File: src/rtl/spart_pkg.sv
// Shared types and defaults for the SPART receive path.
package spart_pkg;

  typedef enum logic [2:0] {
    ST_IDLE   = 3'd0,
    ST_START  = 3'd1,
    ST_DATA   = 3'd2,
    ST_PARITY = 3'd3,
    ST_STOP   = 3'd4
  } rx_state_e;

  localparam int unsigned DEF_DATA_W     = 8;
  localparam int unsigned DEF_OVERSAMPLE = 16;
  localparam int unsigned DEF_FIFO_DEPTH = 4;

  localparam logic LINE_IDLE = 1'b1;

  function automatic logic maj3(input logic a, input logic b, input logic c);
    return (a & b) | (a & c) | (b & c);
  endfunction

endpackage

File: src/rtl/spart_rx_fifo.sv
// Receive FIFO with first-word fall-through head; a push into a full FIFO
// is accepted only when a pop frees a slot in the same cycle.
module spart_rx_fifo #(
  parameter int unsigned WIDTH = 8,
  parameter int unsigned DEPTH = 4
) (
  input  logic                         clk,
  input  logic                         rst,
  input  logic                         push,
  input  logic                         pop,
  input  logic [WIDTH-1:0]             wdata,
  output logic                         full,
  output logic                         empty,
  output logic [$clog2(DEPTH+1)-1:0]   count,
  output logic [WIDTH-1:0]             head
);

  localparam int unsigned PTR_W = $clog2(DEPTH);
  localparam int unsigned CNT_W = $clog2(DEPTH + 1);

  logic [WIDTH-1:0] mem [DEPTH];
  logic [PTR_W-1:0] wr_ptr;
  logic [PTR_W-1:0] rd_ptr;
  logic             do_push;
  logic             do_pop;

  assign empty   = (count == '0);
  assign full    = (count == CNT_W'(DEPTH));
  assign do_pop  = pop & ~empty;
  assign do_push = push & (~full | do_pop);
  assign head    = mem[rd_ptr];

  // Pointers wrap naturally because DEPTH is a power of two.
  always_ff @(posedge clk) begin
    if (rst) begin
      wr_ptr <= '0;
      rd_ptr <= '0;
      count  <= '0;
      for (int i = 0; i < int'(DEPTH); i++) mem[i] <= '0;
    end else begin
      if (do_push) begin
        mem[wr_ptr] <= wdata;
        wr_ptr      <= wr_ptr + PTR_W'(1);
      end
      if (do_pop) rd_ptr <= rd_ptr + PTR_W'(1);
      case ({do_push, do_pop})
        2'b10:   count <= count + CNT_W'(1);
        2'b01:   count <= count - CNT_W'(1);
        default: count <= count;
      endcase
    end
  end

endmodule

File: src/rtl/spart_rx_ext.sv
// Oversampling serial receiver with 3-sample majority vote and receive FIFO.
// Optional parity bit enabled by defining SPART_RX_PARITY_EN.
module spart_rx_ext
  import spart_pkg::*;
#(
  parameter int unsigned DATA_W     = DEF_DATA_W,
  parameter int unsigned OVERSAMPLE = DEF_OVERSAMPLE,
  parameter int unsigned FIFO_DEPTH = DEF_FIFO_DEPTH,
  parameter int unsigned PARITY_ODD = 0
) (
  input  logic                              clk,
  input  logic                              rst,
  input  logic                              rx,
  input  logic                              brg_en,
  input  logic                              rd_en,
  input  logic                              clr_err,
  output logic [DATA_W-1:0]                 databus,
  output logic                              rda,
  output logic [$clog2(FIFO_DEPTH+1)-1:0]   count,
  output logic                              frame_err,
  output logic                              overrun_err,
  output logic                              parity_err
);

  localparam int unsigned TICK_W = $clog2(OVERSAMPLE);
  localparam int unsigned BIT_W  = $clog2(DATA_W);

  localparam logic [TICK_W-1:0] TICK_VOTE0 = TICK_W'(OVERSAMPLE / 2 - 1);
  localparam logic [TICK_W-1:0] TICK_VOTE1 = TICK_W'(OVERSAMPLE / 2);
  localparam logic [TICK_W-1:0] TICK_VOTE2 = TICK_W'(OVERSAMPLE / 2 + 1);
  localparam logic [TICK_W-1:0] TICK_END   = TICK_W'(OVERSAMPLE - 1);
  localparam logic [BIT_W-1:0]  BIT_LAST   = BIT_W'(DATA_W - 1);

  if (DATA_W < 5 || DATA_W > 9 || OVERSAMPLE < 8 || (OVERSAMPLE % 2) != 0 ||
      FIFO_DEPTH < 2 || (FIFO_DEPTH & (FIFO_DEPTH - 1)) != 0 || PARITY_ODD > 1) begin : g_param_check
    $error("spart_rx_ext: illegal parameter set");
  end

  rx_state_e          state;
  rx_state_e          state_next;
  logic               rx_meta;
  logic               rx_sync;
  logic [TICK_W-1:0]  tick;
  logic [BIT_W-1:0]   bit_idx;
  logic               vote0;
  logic               vote1;
  logic [DATA_W-1:0]  shreg;
  logic               push_req;
  logic               at_decide;
  logic               at_end;
  logic               maj;
  logic               tick_clr_c;
  logic               shift_c;
  logic               bit_inc_c;
  logic               push_c;
  logic               frame_c;
  logic               overrun_ev;
  logic               fifo_full;
  logic               fifo_empty;

  // Two-flop synchronizer, parked at the idle line level.
  always_ff @(posedge clk) begin
    if (rst) begin
      rx_meta <= LINE_IDLE;
      rx_sync <= LINE_IDLE;
    end else begin
      rx_meta <= rx;
      rx_sync <= rx_meta;
    end
  end

  assign at_decide = brg_en & (tick == TICK_VOTE2);
  assign at_end    = brg_en & (tick == TICK_END);
  assign maj       = maj3(vote0, vote1, rx_sync);

  always_ff @(posedge clk) begin
    if (rst) state <= ST_IDLE;
    else     state <= state_next;
  end

  always_comb begin
    state_next = state;
    case (state)
      ST_IDLE:  if (brg_en && (rx_sync == 1'b0)) state_next = ST_START;
      ST_START: begin
        if (at_decide && maj) state_next = ST_IDLE;
        else if (at_end)      state_next = ST_DATA;
      end
      ST_DATA: begin
        if (at_end && (bit_idx == BIT_LAST)) begin
`ifdef SPART_RX_PARITY_EN
          state_next = ST_PARITY;
`else
          state_next = ST_STOP;
`endif
        end
      end
`ifdef SPART_RX_PARITY_EN
      ST_PARITY: if (at_end) state_next = ST_STOP;
`endif
      ST_STOP:  if (at_decide) state_next = ST_IDLE;
      default:  state_next = ST_IDLE;
    endcase
  end

`ifdef SPART_RX_PARITY_EN
  logic parity_chk_c;
`endif

  always_comb begin
    tick_clr_c = 1'b0;
    shift_c    = 1'b0;
    bit_inc_c  = 1'b0;
    push_c     = 1'b0;
    frame_c    = 1'b0;
`ifdef SPART_RX_PARITY_EN
    parity_chk_c = 1'b0;
`endif
    case (state)
      ST_IDLE:  tick_clr_c = 1'b1;
      ST_START: tick_clr_c = (at_decide & maj) | at_end;
      ST_DATA: begin
        shift_c    = at_decide;
        bit_inc_c  = at_end;
        tick_clr_c = at_end;
      end
`ifdef SPART_RX_PARITY_EN
      ST_PARITY: begin
        parity_chk_c = at_decide;
        tick_clr_c   = at_end;
      end
`endif
      ST_STOP: begin
        tick_clr_c = at_decide;
        push_c     = at_decide & maj;
        frame_c    = at_decide & ~maj;
      end
      default: tick_clr_c = 1'b1;
    endcase
  end

  // Tick/bit counters, vote samples and the LSB-first shift register.
  always_ff @(posedge clk) begin
    if (rst) begin
      tick     <= '0;
      bit_idx  <= '0;
      vote0    <= LINE_IDLE;
      vote1    <= LINE_IDLE;
      shreg    <= '0;
      push_req <= 1'b0;
    end else begin
      if (tick_clr_c)  tick <= '0;
      else if (brg_en) tick <= tick + TICK_W'(1);
      if (state != ST_DATA) bit_idx <= '0;
      else if (bit_inc_c)   bit_idx <= bit_idx + BIT_W'(1);
      if (brg_en && (tick == TICK_VOTE0)) vote0 <= rx_sync;
      if (brg_en && (tick == TICK_VOTE1)) vote1 <= rx_sync;
      if (shift_c) shreg <= {maj, shreg[DATA_W-1:1]};
      push_req <= push_c;
    end
  end

  assign overrun_ev = push_req & fifo_full & ~rd_en;

  // Sticky flags: a same-cycle event wins over clr_err.
  always_ff @(posedge clk) begin
    if (rst) begin
      frame_err   <= 1'b0;
      overrun_err <= 1'b0;
    end else begin
      frame_err   <= frame_c    | (frame_err   & ~clr_err);
      overrun_err <= overrun_ev | (overrun_err & ~clr_err);
    end
  end

`ifdef SPART_RX_PARITY_EN
  logic parity_ev;
  assign parity_ev = parity_chk_c & (maj != ((^shreg) ^ 1'(PARITY_ODD)));

  always_ff @(posedge clk) begin
    if (rst) parity_err <= 1'b0;
    else     parity_err <= parity_ev | (parity_err & ~clr_err);
  end
`else
  assign parity_err = 1'b0;
`endif

  spart_rx_fifo #(
    .WIDTH (DATA_W),
    .DEPTH (FIFO_DEPTH)
  ) u_fifo (
    .clk   (clk),
    .rst   (rst),
    .push  (push_req),
    .pop   (rd_en),
    .wdata (shreg),
    .full  (fifo_full),
    .empty (fifo_empty),
    .count (count),
    .head  (databus)
  );

  assign rda = ~fifo_empty;

endmodule

File: config.mk
export PLATFORM = ihp-sg13g2
export DESIGN_NAME = spart_rx_ext
export DESIGN_NICKNAME = d
export VERILOG_FILES = /design/src/rtl/spart_pkg.sv /design/src/rtl/spart_rx_fifo.sv /design/src/rtl/spart_rx_ext.sv
export SDC_FILE = /design/constraint.sdc
export NUM_CORES = 1
export LEC_CHECK = 0
export ABC_CLOCK_PERIOD_IN_PS = 1500
export BUFFER_PORTS_ARGS = -buffer_cell sg13g2_buf_2
export CORE_MARGIN = 22
export CORE_UTILIZATION = 44
export CTS_CLUSTER_DIAMETER = 100
export DETAILED_ROUTE_END_ITERATION = 8
export MAX_ROUTING_LAYER = Metal4
export SLEW_MARGIN = 30
export SYNTH_ARGS = -nofsm -noshare
export SYNTH_HDL_FRONTEND = slang
export SYNTH_SLANG_ARGS = --single-unit
File: constraint.sdc
create_clock -name clk -period 1.5 [get_ports clk]
set_input_delay 0.225 -clock clk [delete_from_list [all_inputs] [get_ports clk]]
set_output_delay 0.225 -clock clk [all_outputs]
set_load 0.02 [all_outputs]
# Yosys cells after proc, flatten, opt, wreduce, memory -nomap -nowiden
# Memory sizes are Yosys's and may differ from the RTL's. A register that Yosys moved wholly into a read port is not among the register bits.
# Index checks and enable logic that the tools add are counted.
# op_classes
addsub	6
eq_ne	16
muxes	21
bitwise	26
n_reduce_logical	13
# op_table
op	count
$mux W3	5
$and A1 B1 Y1	13
$eq A4 B4 Y1 const B	3
$pmux W3 S4	1
$eq A3 B3 Y1 const B	3
$mux W1	9
$mux W8	1
$reduce_or A8 Y1	1
$not A1 Y1	7
$add A3 B1 Y3 const B	2
$logic_not A3 Y1	2
$mux W2	3
$ne A2 B2 Y1 const B	3
$or A1 B1 Y1	6
$pmux W3 S2	1
$reduce_or A2 Y1	3
$logic_and A1 B1 Y1	5
$add A2 B1 Y2 const B	2
$add A4 B1 Y4 const B	1
$eq A4 B3 Y1 const B	1
$reduce_and A4 Y1	1
$eq A3 B1 Y1 const B	1
$eq A3 B2 Y1 const B	1
$ne A3 B2 Y1 const B	1
6 further kinds	6
# word_totals
reg_bits	32
mem_bits_rw	32
inputBits	6
n_memories	1
# mem_list
memory	words	width	rd	rd_ports_with_merged_regs	wr	line_no	rtl
u_fifo.mem	4	8	1	1	4	spart_rx_fifo.sv:21	logic [WIDTH-1:0] mem [DEPTH];

# Longest topological paths before layout
# Gate-level depths: netlist (run 1).
# logic_depth
ltp_word	10
mapped_depth	7

# Hierarchy
# Synthesis (run 1) repeated with hierarchy kept, for this count alone.
# hier_totals
cells_unflattened	348
area_unflattened_um2	6112.7
# by_module_without_submodules
mod	n_inst	cells_each	area_each_um2	seq_area_each_um2
spart_rx_fifo	1	214	3877.4	2008.5
spart_rx_ext	1	134	2235.3	1224.7

# Worst setup path before layout (run 1)
# Ideal clock, no wire load.
# synth_path
kind	reg2reg
startpoint	reg u_fifo.count[1]
endpoint	mem u_fifo.mem[1][1]
setup_ns	0.122
arrival_time_ns	1.126
slack_ns	0.252
stages_incl_launch_ff	8
n_path_buf	2
synth_period_minus_slack_ns	1.248
cell_sequence	dfrbpq_1 > buf_8 > or2_1 > o21ai_1 > or2_1 > nand3b_1 > buf_8 > mux2_1
# synth_lines
item	line_no	rtl
start, declared	spart_rx_fifo.sv:14	output logic [$clog2(DEPTH+1)-1:0] count,
start signal, assigned	spart_rx_fifo.sv:47	2'b10: count <= count + CNT_W'(1);
start signal, assigned	spart_rx_fifo.sv:48	2'b01: count <= count - CNT_W'(1);
start signal, assigned	spart_rx_fifo.sv:49	default: count <= count;
end, declared	spart_rx_fifo.sv:21	

==> results.tsv, run 1 <==
stage	metric	value	unit
run_status	status	finished with violations	
run_status	violations	fanout limit	
timing	setup_tns	0	ns
grt	grt_pass1_wl	14500	um
die	io_pins	21	
logic_synthesis	seq_area_frac_synth	54.2	%
detailed_routing	drt_iter0_drc	79	
pwr	p_leak	418	nW
timing	finalCritPeriodShare	89.6	%
clock_tree	clock_sinks	66	
setup_path	critical_path_arrival	1.56	ns
pwr	vdd_drop_max	10.0	mV
setup_path	cp.required	1.72	ns
finish	nFillCells	724	
die	die_area	25700	um^2
pwr	intPower	0.00321	W
detailed_routing	ant_nets	0	
timing	rsz0062_at_grt	false	
grt	grt_pass1_vias	2405	
grt	grt_usage	7.00	%
timing	fmax	744	MHz
setup_path	slowest_stage	nand3b_1	
die	die_h	160	um
die	taps	0	
detailed_routing	routed_wl	8820	um
grt	antenna_found_initial	0	
worst_hold_path	hold_path.class	input pin to register	
flow_run	cap_violations	0	
detailed_routing	dr.pass1.iters	4	
clock_tree	cts_max_level	4	
detailed_routing	vias	2307	
timing	drv_slew	0	
timing	setup_ws	0.156	ns
setup_path	setup.worst_path.start_class	register	
setup_path	critPathBufInv	0	
timing	period_needed	1.34	ns
timing	fanout_violations	1	
setup_path	max_stage_delay	0.41	ns
logic_synthesis	synth_area_per_cell	18.5	um^2
finish	diodes	0	
timing	holdWs	0.0571	ns
clock_tree	clk_path_buf_depth	2	
pwr	power.share.switching	14.9	%
logic_synthesis	synthesis.area	5960	um^2
clock_tree	cts_hold_buf	0	
logic_synthesis	netlist_instances	322	
setup_path	crit_family	simple AND/OR/NAND/NOR gates	
clock_tree	cts_buffers	17	
timing	max_slew_margin	81.8	%
finish	nNetsFinal	431	
finish	regArea	3240	um^2
pwr	seqPwrFrac	62.9	%
timing	setup_viol	0	
detailed_routing	viasPerCell	5.28	
placement	pre_cts_ws	0.124	ns
die	rows	30	
logic_synthesis	yosysUniqueCellTypes	30	
timing	finClkSkew	0.00521	ns
timing	hold_viol	0	
setup_path	cp_max_fo	8	
setup_path	path_cells	nand2b_1 -> o21ai_1 -> or2_1 -> nand3b_1 -> mux2_1	
placement	post-dp-hpwl	6660	um
die	floorplan.initialDensity	45.2	%
pwr	power_density	535	nW/um^2
placement	port_buffers	19	
finish	multi_input_area	2490	um^2
detailed_routing	drcViolationCount	0	
logic_synthesis	ys_ff_latch	66	
clock_tree	cts-root-buf	buf_4	
placement	gp_congestion	0.586	
detailed_routing	wire_per_inst	20.2	um
die	core	13200	um^2
logic_synthesis	yosysWarnings	1	
pwr	power	0.00378	W
grt	grt_max_degree	17	
timing	tightest_slew	0.458	ns
grt	overflow	0	
clock_tree	clk_pin_slew_worst_paths	0.03	ns
clock_tree	cts_tree	done	
pwr	comb_power_share	1.5	%
clock_tree	clk_latency	0.33	ns
setup_path	cp-end-kind	register	
pwr	p_clk_share	35.6	%
finish	layout-drive-gt1-share	9.61	%
setup_path	critPathKind	register to register	
pwr	p_switching	0.000561	W
finish	area_growth	18.4	%
die	die_x	160	um
==> path summary, 6_finish.rpt <==
| kind | end | depth (start not counted) | start | slack [ns] |
|---|---|---|---|---|
| worst max-delay path | u_fifo.mem[1][2] | 5 | u_fifo.count[0] | 0.16 |
| worst min register to register | rx_sync | 1 | rx_meta | 0.29 |
| worst min-delay path | rx_meta | 2 | rx | 0.06 |
| worst max register to register | u_fifo.mem[1][2] | 5 | u_fifo.count[0] | 0.16 |
==> metrics by stage <==
stage / cells / util [%] / cell area, um^2
2_1_floorplan: 387 / - / 6430
3_3_place_gp: 406 / 50.0 / 6590
3_5_place_dp: 406 / 50.0 / 6590
4_1_cts: 437 / 53.6 / 7050
5_1_grt: 437 / 53.6 / 7060
6_report: 437 / 53.6 / 7060
==> final cells by class <==
type / instances / share of cell area, %
tie cells: 67 / 6.89
inverters: 7 / 0.540
repair buffers: 37 / 4.78
multi-input cells: 229 / 35.3
clock buffers: 17 / 5.55
clock inverters: 14 / 1.08
flip-flops and latches: 66 / 45.8
==> synth_stat cells, drive strengths merged <==
master | n | area, um^2
dfrbpq | 66 | 3230
nand2 | 49 | 356
o21ai | 34 | 308
nor2b | 20 | 181
nor2 | 19 | 138
buf | 18 | 183
mux2 | 17 | 308
a21oi | 13 | 118
and2 | 13 | 118
mux4 | 8 | 305
or2 | 8 | 72.6
inv | 7 | 38.1
xor2 | 7 | 102
nand3 | 6 | 54.4
nor3 | 6 | 54.4
xnor2 | 6 | 87.1
nand2b | 4 | 36.3
nand3b | 4 | 50.8
a22oi | 3 | 32.5
nor4 | 3 | 54.4
a21o | 2 | 25.4
and4 | 2 | 29.0
nand4 | 2 | 21.8
or3 | 2 | 25.4
and3 | 1 | 12.7
tiehi | 1 | 7.26
tielo | 1 | 7.26
==> logic make-up (layout without fill, tap and decap cells) <==
kind of cell / count (synthesis) / count (layout) / share of synthesized area [%]
xor+xnor: 13 / 13 / 3.17
mux: 25 / 25 / 10.3
flops: 66 / 66 / 54.2
buf+inv: 25 / 75 / 3.71
simple gates: 139 / 139 / 20.2
compound gates: 52 / 52 / 8.13
other cells: 2 / 67 / 0.244
==> power by group through the flow <==
| stage | clock, W | combinational, W | sequential [W] |
|---|---|---|---|
| after floorplan | 0 | 0.0000397 | 0.00240 |
| after detailed placement | 0 | 0.0000556 | 0.00240 |
| after global routing | 0.00146 | 0.0000679 | 0.00237 |
| after global placement | 0 | 0.0000554 | 0.00240 |
| after CTS | 0.00138 | 0.0000556 | 0.00237 |
| final | 0.00134 | 0.0000580 | 0.00237 |
==> what timing repair did <==
item / CTS / global route
resized for setup: 0 / 1
endpoints found under the setup margin: 0 / 4
setup buffers: 0 / 0
==> per-layer routing <==
layer	wire [um]	vias up	GRT usage (%)
Metal4	116	0	0
Metal3	3750	20	7.71
Metal1	-	1304	-
Metal5	0	-	-
Metal2	4950	983	13.1
==> registers in the layout, summed over array words and instances, names as in the netlist, 2 cells and up, named ones only <==
| register | count |
|---|---|
| shreg | 8 |
| u_fifo.wr_ptr | 2 |
| state | 3 |
| bit_idx | 3 |
| u_fifo.rd_ptr | 2 |
| u_fifo.mem | 32 |
| tick | 4 |
| u_fifo.count | 3 |
==> cell usage in the layout, fill, tap and decap left out <==
master,netlist,routed
tielo,1,1
o21ai_1,34,34
or3_1,2,2
buf_4,0,1
nor4_2,2,2
tiehi,1,66
nand2_1,49,49
a21o_1,2,2
inv_1,7,21
and3_1,1,1
mux4_1,8,8
nor2b_1,20,20
buf_8,3,18
xnor2_1,6,6
nand3_1,6,6
dfrbpq_1,66,65
a22oi_1,3,3
a21oi_1,13,13
dfrbpq_2,0,1
and2_1,13,13
buf_1,13,15
or2_1,8,8
buf_2,2,20
mux2_1,17,17
and4_1,2,2
nor4_1,1,1
xor2_1,7,7
nand3b_1,4,4
nand2b_1,4,4
nor2_1,19,19
nand4_1,2,2
nor3_1,6,6
No activity file was read; power rests on OpenSTA's default activity.
==> run 2, diff against run 1 <==
--- a/config.mk
+++ b/config.mk
@@ -8,10 +8,11 @@
 export ABC_CLOCK_PERIOD_IN_PS = 1500
 export BUFFER_PORTS_ARGS = -buffer_cell sg13g2_buf_2
 export CORE_MARGIN = 22
-export CORE_UTILIZATION = 44
+export CORE_UTILIZATION = 60
 export CTS_CLUSTER_DIAMETER = 100
 export DETAILED_ROUTE_END_ITERATION = 8
 export MAX_ROUTING_LAYER = Metal4
+export PLACE_DENSITY = 0.82
 export SLEW_MARGIN = 30
 export SYNTH_ARGS = -nofsm -noshare
 export SYNTH_HDL_FRONTEND = slang
==> run 2 against run 1 <==
  * The run still ends with fanout limit unresolved
  * Non-clock buffer count increased by 2
  * Global-route usage is 2.3 points higher
  * First-iteration DRC count rose by 30%
==> results.tsv, run 2 (synthesis results as in run 1) <==
stage	metric	value	unit
timing	setup_viol	0	
run_status	violations	fanout limit	
die	die_x	144	um
clock_tree	clk_pin_slew_worst_paths	0.03	ns
timing	tightest_slew	0.465	ns
timing	finClkSkew	0.00275	ns
clock_tree	cts_buffers	17	
grt	antenna_found_initial	0	
finish	nNetsFinal	433	
placement	port_buffers	19	
detailed_routing	drcViolationCount	0	
detailed_routing	routed_wl	9100	um
detailed_routing	dr.pass1.iters	4	
detailed_routing	vias	2323	
setup_path	cp.required	1.71	ns
setup_path	critical_path_arrival	1.55	ns
clock_tree	cts_tree	done	
finish	diodes	0	
detailed_routing	wire_per_inst	20.7	um
die	rows	26	
timing	setup_tns	0	ns
grt	overflow	0	
setup_path	critPathKind	register to register	
detailed_routing	viasPerCell	5.29	
flow_run	cap_violations	0	
clock_tree	cts-root-buf	buf_4	
pwr	vdd_drop_max	5.41	mV
placement	post-dp-hpwl	6780	um
die	taps	0	
finish	area_growth	18.4	%
placement	pre_cts_ws	0.0711	ns
timing	finalCritPeriodShare	89.1	%
detailed_routing	metal4_length	172	um
run_status	status	finished with violations	
detailed_routing	drt_iter0_drc	103	
placement	gp_congestion	0.588	
finish	regMostFlops	u_fifo.mem	
detailed_routing	wl_metal3	3650	um
finish	nFillCells	445	
finish	post-route-util	72.3	%
clock_tree	clock_sinks	66	
detailed_routing	ant_nets	0	
finish	final_cell_mix	tiehi, dfrbpq_1, nand2_1, o21ai_1	
worst_hold_path	hold_path.class	input pin to register	
clock_tree	cts_max_level	4	
pwr	p_leak	205	nW
timing	drv_slew	0	
die	io_pins	21	
die	floorplan.initialDensity	61.0	%
die	die_area	20600	um^2
clock_tree	clk_path_buf_depth	2	
die	core	9770	um^2
timing	holdWs	0.0538	ns
setup_path	cp-end-kind	register	
pwr	power	0.00377	W
grt	grt_max_degree	17	
timing	max_slew_margin	81.5	%
timing	setup_ws	0.164	ns
setup_path	cp_max_fo	8	
finish	layout_commonest_cell	tiehi	
timing	hold_viol	0	
timing	fanout_violations	1	
finish	largest_reg_flops	32	
timing	rsz0062_at_grt	false	
clock_tree	clk_latency	0.33	ns
timing	period_needed	1.34	ns
detailed_routing	top_layer_used	Metal4	
timing	fmax	749	MHz
grt	grt_pass1_vias	2500	
die	die_h	144	um
pwr	power_density	534	nW/um^2
grt	grt_pass1_wl	15200	um
finish	reg.largest.list	u_fifo.mem (32), shreg (8), tick (4)	
grt	grt_usage	9.34	%
finish	layout-drive-gt1-share	9.57	%
detailed_routing	wl_metal2	5270	um
setup_path	setup.worst_path.start_class	register	
run 2: final timing paths:
kind | cells past startpoint | end | slack, ns | start
worst min-delay path | 2 | rx_meta | 0.05 | rx
worst min register to register | 1 | rx_sync | 0.29 | rx_meta
worst max-delay path | 5 | u_fifo.mem[1][0] | 0.16 | u_fifo.count[2]
worst max register to register | 5 | u_fifo.mem[1][0] | 0.16 | u_fifo.count[2]
run 2: area by class of cell:
| cell class | count | area (um^2) | area share [%] |
|---|---|---|---|
| Inverter | 7 | 38.1 | 0.540 |
| Tie cell | 67 | 486 | 6.89 |
| Timing Repair Buffer | 39 | 337 | 4.78 |
| Multi-Input combinational cell | 229 | 2490 | 35.3 |
| Clock buffer | 17 | 392 | 5.55 |
| Clock inverter | 14 | 76.2 | 1.08 |
| Sequential cell | 66 | 3240 | 45.8 |
run 2: per-stage QoR:
stage          cells  cell area, um^2
3_3_place_gp     408             6590
3_5_place_dp     408             6590
4_1_cts          439             7050
2_1_floorplan    387             6430
6_report         439             7060
5_1_grt          439             7060
run 2: report_power, final:
| part | switching [W] | internal (W) |
|---|---|---|
| clock network | 0.000507 | 0.000831 |
| logic | 0.0000466 | 0.0000122 |
| registers | 0.00000226 | 0.00237 |
run 2: timing repair:
item,in CTS,in global routing
setup endpoints to repair,0,5
gates resized for setup,0,1
hold buffers,0,0
setup buffers,0,0
run 2: per-layer routing:
layer	vias to the layer above	global-route usage (%)
Metal5	-	-
Metal4	0	0.279
Metal3	35	9.73
Metal2	980	17.9
Metal1	1308	-
run 2: worst max-delay path: stages (launching register included):
cell,delay (ns)
dfrbpq_1,0.23
nand2b_1,0.10
o21ai_1,0.10
or2_1,0.14
nand3b_1,0.42
mux2_1,0.23
==> run 3, diff against run 2 <==
--- a/config.mk
+++ b/config.mk
@@ -5,14 +5,14 @@
 export SDC_FILE = /design/constraint.sdc
 export NUM_CORES = 1
 export LEC_CHECK = 0
-export ABC_CLOCK_PERIOD_IN_PS = 1500
+export ABC_CLOCK_PERIOD_IN_PS = 1700
 export BUFFER_PORTS_ARGS = -buffer_cell sg13g2_buf_2
-export CORE_MARGIN = 22
+export CORE_MARGIN = 20
 export CORE_UTILIZATION = 60
 export CTS_CLUSTER_DIAMETER = 100
 export DETAILED_ROUTE_END_ITERATION = 8
 export MAX_ROUTING_LAYER = Metal4
-export PLACE_DENSITY = 0.82
+export PLACE_DENSITY = 0.83
 export SLEW_MARGIN = 30
 export SYNTH_ARGS = -nofsm -noshare
 export SYNTH_HDL_FRONTEND = slang
==> constraint.sdc (replaced) <==
create_clock -name clk -period 1.7 [get_ports clk]
set_input_delay 0.255 -clock clk [delete_from_list [all_inputs] [get_ports clk]]
set_output_delay 0.255 -clock clk [all_outputs]
set_load 0.02 [all_outputs]
==> run 3 against run 2 <==
  * The run still ends with fanout limit unresolved
  * Via count grew 2.6%
  * Worst hold slack gained 0.043 ns
  * Combinational power is 12% lower
  * Routed wire length fell by 1.8%
  * Die area down 5.5%
  * Non-clock buffer count shrank 2
  * Count of clock-buffer cells in the layout is the same
  * First-iteration DRC count rose by 16%
  * Sequential cell count unchanged
  * Critical path type is now register to output pin
==> results.tsv, run 3 (synthesis results as in run 1) <==
stage	metric	value	unit
detailed_routing	routed_wl	8930	um
grt	grt_usage	9.32	%
finish	layout-drive-gt1-share	8.70	%
grt	antenna_found_initial	0	
run_status	status	finished with violations	
die	die_x	140	um
setup_path	r2r_cells	5	
finish	diodes	0	
grt	grt_pass1_wl	14600	um
pwr	vdd_drop_max	4.44	mV
clock_tree	postCtsSetupBuffers	0	
placement	port_buffers	19	
placement	gp_congestion	0.589	
clock_tree	clk_path_buf_depth	2	
clock_tree	cts-root-buf	buf_4	
timing	setup_tns	0	ns
clock_tree	clk_latency	0.33	ns
timing	max_slew_margin	81.2	%
detailed_routing	ant_nets	0	
clock_tree	cts_buffers	17	
setup_path	critPathKind	register to output pin	
pwr	intPower	0.00284	W
placement	pre_cts_ws	0.285	ns
grt	grt_pass1_vias	2412	
setup_path	cp_max_fo	8	
die	rows	25	
clock_tree	cts_max_level	4	
setup_path	cp-end-kind	output pin	
finish	regMostFlops	u_fifo.mem	
timing	fanout_violations	1	
pwr	comb_power_share	1.6	%
timing	finalCritPeriodShare	85.2	%
timing	rsz0062_at_grt	false	
clock_tree	clock_sinks	66	
timing	setup_viol	0	
timing	finClkSkew	0.00338	ns
pwr	power_density	473	nW/um^2
die	taps	0	
pwr	p_switching	0.000482	W
placement	placed_cell_area	6550	um^2
setup_path	critical_path_arrival	1.19	ns
detailed_routing	dr.pass1.iters	4	
die	floorplan.initialDensity	63.5	%
detailed_routing	wire_per_inst	20.4	um
clock_tree	clk_pin_slew_worst_paths	0.03	ns
timing	fmax	690	MHz
die	die_h	140	um
die	core	9390	um^2
finish	fin_area	7020	um^2
finish	nNetsFinal	431	
clock_tree	cts_tree	done	
timing	drv_slew	0	
finish	nFillCells	417	
grt	grt_max_degree	17	
setup_path	ff2ff_setup_slack	0.33	ns
grt	overflow	0	
detailed_routing	viasPerCell	5.46	
setup_path	r2r-end	u_fifo.mem[1][1]	
timing	period_needed	1.45	ns
finish	reg.largest.list	u_fifo.mem (32), shreg (8), tick (4)	
pwr	seqPwrFrac	63.1	%
setup_path	setup.worst_path.start_class	register	
finish	area_growth	17.8	%
timing	hold_viol	0	
detailed_routing	vias	2384	
setup_path	cp.required	1.44	ns
run_status	violations	fanout limit	
pwr	p_leak	185	nW
die	io_pins	21	
flow_run	cap_violations	0	
detailed_routing	drt_iter0_drc	119	
detailed_routing	drcViolationCount	0	
pwr	power.share.switching	14.5	%
timing	tightest_slew	0.471	ns
die	die_area	19500	um^2
worst_hold_path	hold_path.class	input pin to register	
setup_path	r2r-start	u_fifo.count[0]	
pwr	p_clk_share	35.3	%
timing	setup_ws	0.251	ns
clock_tree	cts_hold_buf	0	
finish	largest_reg_flops	32	
finish	final_cell_mix	dfrbpq_1, tiehi, nand2_1, o21ai_1, inv_1	
placement	post-dp-hpwl	6800	um
clock_tree	cts_resized	0	
setup_path	endpoint	databus[4]	
-- run 3: power groups by stage --
stage | sequential, W | clock, W | combinational [W]
after floorplan | 0.00211 | 0 | 0.0000350
after global placement | 0.00212 | 0 | 0.0000484
after detailed placement | 0.00212 | 0 | 0.0000490
after CTS | 0.00209 | 0.00120 | 0.0000491
after global routing | 0.00209 | 0.00127 | 0.0000598
final | 0.00209 | 0.00117 | 0.0000520
-- run 3: area by class of cell --
| cell class | count | area [um^2] | area share, % |
|---|---|---|---|
| multi-input cells | 229 | 2490 | 35.5 |
| clock buffers | 17 | 392 | 5.58 |
| repair buffers | 37 | 303 | 4.32 |
| flip-flops and latches | 66 | 3230 | 46.1 |
| clock inverters | 14 | 76.2 | 1.09 |
| tie cells | 67 | 486 | 6.93 |
| inverters | 7 | 38.1 | 0.543 |
-- run 3: metal layers --
metal,global-route usage (%),routed length [um],vias up
Metal1,-,-,1302
Metal2,17.7,5020,1039
Metal3,9.90,3670,43
Metal4,0.144,249,0
Metal5,-,0,-
-- run 3: critical path, cell delays in order (launching register included) --
cell and delay (ns):
dfrbpq_1 0.43, mux4_1 0.33, buf_2 0.11
-- run 3: metrics by stage --
step | power (W) | utilization, % | std cells | hold slack, ns
after floorplan | 0.00215 | - | 387 | 0.266
after global placement | 0.00216 | 69.8 | 406 | 0.267
after detailed placement | 0.00216 | 69.8 | 406 | 0.270
after CTS | 0.00334 | 74.8 | 437 | 0.0835
after global routing | 0.00342 | 74.8 | 437 | 0.0783
final | 0.00332 | 74.8 | 437 | 0.0972
-- run 3: worst min path at each step --
stage,startpoint,slack (ns),endpoint,depth (start not counted)
after floorplan,rx_meta,0.27,rx_sync,1
after global placement,rx_meta,0.27,rx_sync,1
after detailed placement,rx_meta,0.27,rx_sync,1
after CTS,rx,0.08,rx_meta,2
after global routing,rx,0.08,rx_meta,2
final,rx,0.1,rx_meta,2
